<file path="src/rtl/regfile_mp.sv">
// regfile_mp: multi-ported register file.
//
// Holds DEPTH registers of WIDTH bits. Register 0 always reads as zero and
// ignores writes. There are NUM_RD asynchronous read ports and two synchronous
// write ports, and every write has byte enables. When both write ports target
// the same register in one cycle, the result is merged byte by byte: port 1
// wins wherever its byte enable is set.
//
// Optional feature (macro REGFILE_MP_BYPASS_EN):
//   If defined, write data that will commit at the next edge is forwarded to
//   read ports addressing the same register in the same cycle.
//   If undefined, reads return only stored contents.
//
// Parameters:
//   WIDTH  - data bits per register (multiple of 8, 8..64)
//   DEPTH  - register count (power of 2, 2..64)
//   NUM_RD - read port count (1..4)
//
// Ports:
//   clk        - clock; all state updates on its rising edge
//   rst_n      - synchronous active-low reset; clears every register and
//                forces all rd ports to zero while low
//   ra         - packed read addresses, port k at [k*AW +: AW]
//   rd         - packed read data, port k at [k*WIDTH +: WIDTH]
//   we0/we1    - write enables
//   wa0/wa1    - write addresses
//   wd0/wd1    - write data
//   wbe0/wbe1  - byte enables; bit b covers data bits [8b+7:8b]
module regfile_mp #(
  parameter int unsigned  WIDTH  = 32,
  parameter int unsigned  DEPTH  = 32,
  parameter int unsigned  NUM_RD = 2,
  localparam int unsigned AW     = $clog2(DEPTH),
  localparam int unsigned NB     = WIDTH / 8
) (
  input  logic                    clk,
  input  logic                    rst_n,
  input  logic [NUM_RD*AW-1:0]    ra,
  output logic [NUM_RD*WIDTH-1:0] rd,
  input  logic                    we0,
  input  logic                    we1,
  input  logic [AW-1:0]           wa0,
  input  logic [AW-1:0]           wa1,
  input  logic [WIDTH-1:0]        wd0,
  input  logic [WIDTH-1:0]        wd1,
  input  logic [NB-1:0]           wbe0,
  input  logic [NB-1:0]           wbe1
);

  // Elaboration-time parameter legality checks.
  if ((WIDTH % 8) != 0 || WIDTH < 8 || WIDTH > 64) begin : g_bad_width
    $error("regfile_mp: WIDTH must be a multiple of 8 in 8..64");
  end
  if (DEPTH < 2 || DEPTH > 64 || (DEPTH & (DEPTH - 1)) != 0) begin : g_bad_depth
    $error("regfile_mp: DEPTH must be a power of 2 in 2..64");
  end
  if (NUM_RD < 1 || NUM_RD > 4) begin : g_bad_num_rd
    $error("regfile_mp: NUM_RD must be in 1..4");
  end

  typedef logic [WIDTH-1:0] word_t;

  // Byte-wise merge of up to two writes over an old word. Port 1 has
  // priority per byte; bytes neither port enables keep the old value.
  function automatic word_t merge_bytes(input word_t         old_word,
                                        input logic          hit0,
                                        input word_t         data0,
                                        input logic [NB-1:0] be0,
                                        input logic          hit1,
                                        input word_t         data1,
                                        input logic [NB-1:0] be1);
    word_t res;
    res = old_word;
    for (int b = 0; b < NB; b++) begin
      if (hit1 && be1[b]) begin
        res[8*b +: 8] = data1[8*b +: 8];
      end else if (hit0 && be0[b]) begin
        res[8*b +: 8] = data0[8*b +: 8];
      end
    end
    return res;
  endfunction

  word_t mem_q [DEPTH];
  word_t mem_d [DEPTH];

  // Writes to register 0 are dropped here, so they never reach storage or
  // the bypass path.
  logic wr0_en;
  logic wr1_en;

  always_comb begin
    wr0_en = we0 && (wa0 != '0);
    wr1_en = we1 && (wa1 != '0);
  end

  // Next-state storage. Entry 0 is held at zero permanently.
  always_comb begin
    mem_d    = mem_q;
    mem_d[0] = '0;
    for (int i = 1; i < DEPTH; i++) begin
      mem_d[i] = merge_bytes(mem_q[i],
                             wr0_en && (wa0 == AW'(i)), wd0, wbe0,
                             wr1_en && (wa1 == AW'(i)), wd1, wbe1);
    end
  end

  // Reset wins over any write presented in the same cycle.
  always_ff @(posedge clk) begin
    if (!rst_n) begin
      for (int i = 0; i < DEPTH; i++) begin
        mem_q[i] <= '0;
      end
    end else begin
      mem_q <= mem_d;
    end
  end

  // Asynchronous read ports.
  logic [AW-1:0] rd_addr [NUM_RD];
  word_t         rd_word [NUM_RD];

  always_comb begin
    rd = '0;
    for (int k = 0; k < NUM_RD; k++) begin
      rd_addr[k] = ra[k*AW +: AW];
`ifdef REGFILE_MP_BYPASS_EN
      // Forward bytes that will commit at the next edge.
      rd_word[k] = merge_bytes(mem_q[rd_addr[k]],
                               wr0_en && (wa0 == rd_addr[k]), wd0, wbe0,
                               wr1_en && (wa1 == rd_addr[k]), wd1, wbe1);
`else
      rd_word[k] = mem_q[rd_addr[k]];
`endif
      // Reset blanks every port, and register 0 always reads zero.
      if (!rst_n || (rd_addr[k] == '0)) begin
        rd_word[k] = '0;
      end
      rd[k*WIDTH +: WIDTH] = rd_word[k];
    end
  end

endmodule

</file>
<file path="config.mk">
export PLATFORM = ihp-sg13g2
export DESIGN_NAME = regfile_mp
export DESIGN_NICKNAME = d
export VERILOG_FILES = /design/src/rtl/regfile_mp.sv
export SDC_FILE = /design/constraint.sdc
export NUM_CORES = 2
export LEC_CHECK = 0
export BUFFER_PORTS_ARGS = -buffer_cell sg13g2_buf_2
export CAP_MARGIN = 15
export CORE_MARGIN = 20
export CORE_UTILIZATION = 40
export CTS_CLUSTER_DIAMETER = 120
export DETAILED_ROUTE_END_ITERATION = 12
export PLACE_DENSITY = 0.55
export SYNTH_ARGS = -nofsm -noshare
export SYNTH_HDL_FRONTEND = slang
export SYNTH_SLANG_ARGS = --single-unit
</file>
<file path="constraint.sdc">
create_clock -name clk -period 2.9 [get_ports clk]
set_input_delay 0.87 -clock clk [delete_from_list [all_inputs] [get_ports clk]]
set_output_delay 0.87 -clock clk [all_outputs]
set_load 0.05 [all_outputs]
</file>
=== After elaboration in Yosys (flattened, before gate mapping) ===
Cells that the tools add are included.

* Mux-type cells: 256
* Bitwise operators: 2
* Reduce and logical (&&, ||, !) cells: 443
* Magnitude comparators: 2
* Equal/unequal tests: 62

{| class="wikitable"
|+ Operators with widths
! cell !! count
|-
| $mux W8 || 248
|-
| $bmux W32 S5 || 2
|-
| $logic_and A1 B1 Y1 || 312
|-
| $reduce_bool A2 Y1 || 124
|-
| $mux W32 || 6
|-
| $eq A5 B5 Y1 const B || 32
|-
| $eq A5 B4 Y1 const B || 16
|-
| $eq A5 B3 Y1 const B || 8
|-
| $eq A5 B2 Y1 const B || 4
|-
| $ge A6 B6 Y1 const B || 2
|-
| $not A5 Y6 || 2
|-
| $eq A5 B1 Y1 const B || 2
|-
| $logic_not A5 Y1 || 2
|-
| $reduce_bool A5 Y1 || 2
|-
| $logic_or A1 B1 Y1 || 2
|-
| $logic_not A1 Y1 || 1
|}

* Bits in registers: 1024
* Logic and storage cells: 890
* Output and inout port bits: 64

=== Logic depth before layout (Yosys ltp) ===
* Word-level depth: 6
* Depth in mapped cells: 9
* Depth with buffers taken out: 5

=== Worst setup path after synthesis ===
Ideal clock, no wire load.

* Kind: in2out
* From: input port ra[2]
* To: output port rd[26]
* Stages: 8
* Data required time: 2.030 ns
* Arrival time: 2.173 ns
* Buffers on the path: 5
* Path slack: -0.143 ns
* Path through: buf_2 > buf_8 > buf_8 > buf_8 > buf_4 > mux4_1 > o21ai_1 > nor4_1

* Longest elaborated chain between the ends: 5
* Elaborated cells between the ends (all ways): 7
* Those cells by class: mux: 4; bitwise: 1; reduce/logical: 2

{| class="wikitable"
|+ RTL lines
! what !! line !! source
|-
| start, declared || 38 || <nowiki>input logic [NUM_RD*AW-1:0] ra,</nowiki>
|-
| $not A5 Y6 (not written as such) || 133 || <nowiki>rd_word[k] = mem_q[rd_addr[k]];</nowiki>
|-
| $bmux W32 S5 || 133 ||
|-
| $mux W32 (not written as such) (2 in a row) || 133 ||
|-
| $mux W32 (*) || 136 || <nowiki>if (!rst_n || (rd_addr[k] == '0)) begin</nowiki>
|-
| end, declared || 39 || <nowiki>output logic [NUM_RD*WIDTH-1:0] rd,</nowiki>
|}

Mark *: on every way between the ends. The rest lies on a longest branch, timed or not. The select of a mux whose other input is x is not followed.

=== Worst setup path after layout ===
* From: input port ra[6]
* To: output port rd[45]

The elaborated chain is that of the path after synthesis.

==> reports/metrics.yaml <==
status: "finished, violations left"
violations: "max-fanout violations, negative setup slack"
finalWirelength_um: 421800
report.final.hold_viol_count: 0
drtIter0Drc: 4834
hold_class: "reg2reg"
regArea_um2: 48600
tightest_slew_ns: 0.7033
grt_pass1_wl_um: 583600
grt.overflow.total: 0
grt_pass1_vias: 64667
start_util: 0.4029
final_nets: 9833
p_total_mw: 36.56
wl_metal3_um: 197100
antenna_found_initial: 18
die_y_um: 622.2
dieArea_um2: 387100
design_area_um2: 162000
maxSlewHeadroom: 0.7195
clkTransAtPathRegs_ns: 0.03
worstPathMaxFanout: 6
die_w_um: 622.2
final_max_slew_viol_count: 0
row_count: 153
end_kind: "primary output"
hpwl_um: 333000
period_share: 1.140
fillerInstances: 19340
arrival_ns: 2.44
ant_nets: 0
cts_buffer_depth: 4
power_density_nw_per_um2: 225.7
yosys_warnings: 1
insertion_delay_ns: 0.45
rsz0062_at_grt: "true"
setup_ws_ns: -0.4066
dr_wl_metal4_um: 28510
period_needed_ns: 3.307
cp-start-kind: "input port"
drt_pass1_iterations: 6
numCtsBuffers: 174
vias_per_cell: 6.781
syn_inst: 7691
synthFlopType: "dfrbpq_1"
io_buffer_count: 159
place_congestion: 0.5210
avgSynthCellArea_um2: 17.63
critical_path_required_ns: 2.03
grt_start_max_net_pins: 17
cap_violations: 0
syn-cell-area_um2: 135600
placedInstanceArea_um2: 147400
ios: 160
htree_num_levels: 5
area_growth_pct: 19.47
n_tap_cell: 0
largest_registers: "mem_q: 992 flops"
cellLeakagePower_nw: 11990
skew_ns: 0
synth.distinct_cells: 37
core_um2: 336500
cts_tree: "built"
post_drt_wl_per_cell_um: 43.30
yosysSeqAreaShare: 0.3585
worstSetupPathType: "in2out"
setup_viol: 64
top_register: "mem_q"
dp_slack_ns: -0.9154
grt.total_usage: 0.1359
ys_seq_elements: 992
cts_root_buf: "buf_16"
drive_above_1_share: 0.1329
routed-via-count: 66056
multiInputGateArea_um2: 73570
largest_reg_flops: 992
drv_fanout: 1
drc_errors: 0
max_freq_mhz: 302.4
cts_num_sinks: 992
irDropWorstVdd_mv: 14.63
wl_metal2_um: 194500
[critical path, cell delays in order]
cell and delay (ns):
buf_16 0.06, buf_16 0.07, nor2b_2 0.13, buf_8 0.11
buf_16 0.08, a22oi_1 0.06, o21ai_1 0.17, a221oi_1 0.17
buf_2 0.15, a221oi_1 0.25, buf_4 0.21, buf_16 0.08
[synthesized netlist by cell type (121+ instances only)]
library cell | number | share of area
dfrbpq_1 | 992 | 0.36
buf_4 | 313 | 0.034
nor2_1 | 919 | 0.049
mux2_1 | 1139 | 0.15
nand2_1 | 314 | 0.017
nand4_1 | 122 | 0.0098
a21oi_1 | 188 | 0.013
nand3_1 | 174 | 0.012
a221oi_1 | 121 | 0.013
buf_8 | 190 | 0.033
nor2b_1 | 939 | 0.063
nor3_1 | 866 | 0.058
mux4_1 | 416 | 0.12
buf_2 | 159 | 0.011
buf_1 | 409 | 0.022
[power by group]
part	switching [mW]	internal, mW
combinational	2.09	1.88
sequential	0.0830	18.7
clock	4.83	8.95
[metrics by stage]
| step | setup TNS (ns) | hold WS, ns | cells | utilization |
|---|---|---|---|---|
| 6_report | -15.46 | 0.4230 | 9742 | 0.4814 |
| 5_1_grt | -22.11 | 0.4413 | 9742 | 0.4814 |
| 3_5_place_dp | -45.63 | 0.4114 | 9450 | 0.4380 |
| 2_1_floorplan | 0 | 0.3926 | 8682 | - |
| 3_3_place_gp | -38.67 | 0.4084 | 9448 | 0.4379 |
| 4_1_cts | -15.90 | 0.4219 | 9705 | 0.4771 |
[area by class of cell]
| type | instances | area share |
|---|---|---|
| clock buffers | 178 | 0.04985 |
| diodes | 1 | 0.00003361 |
| clock inverters | 2 | 0.00007841 |
| inverters | 7 | 0.0002576 |
| multi-input cells | 5607 | 0.4542 |
| flip-flops and latches | 992 | 0.3000 |
| tie cells | 992 | 0.04445 |
| repair buffers | 1963 | 0.1511 |
[cell usage in the layout, fill, tap and decap left out, drive strengths merged, types with 67 or more instances in the layout]
cell       n
nand2b   107
nand4    122
nand2    322
dfrbpq   992
buf     2141
nor2b    945
a221oi   121
nor3     947
nor2     922
tiehi    992
mux2    1139
a21oi    188
a22oi     67
nand3    174
mux4     416
o21ai     77
[repair_timing]
item                       CTS  global route
resized for setup          525           140
pin swaps                  131           119
setup buffers               93            59
hold buffers                 0             0
setup endpoints to repair   64            64
[cell families after synthesis]
family / synth area share
DFF: 0.3585
AOI/OAI and AO/OA: 0.03736
and+or+nand+nor: 0.2310
buffers and inverters: 0.1037
muxes: 0.2694
other: 0.00005353
[per-layer routing]
metal / global-route usage / part of all wire / up-vias
Metal1: - / - / 31348
Metal2: 0.3056 / 0.46 / 31833
Metal3: 0.2316 / 0.47 / 2771
Metal4: 0.01253 / 0.068 / 104
Metal5: 0.001004 / 0.0041 / -
[final timing paths]
path	startpoint	endpoint	slack (ns)	cells past startpoint
min reg2reg	mem_q[496]	mem_q[496]	0.42	3
min	mem_q[496]	mem_q[496]	0.42	3
max reg2reg	mem_q[266]	mem_q[266]	2.20	3
max	ra[6]	rd[45]	-0.41	12
Note: power is estimated with default switching activity, not from simulation.
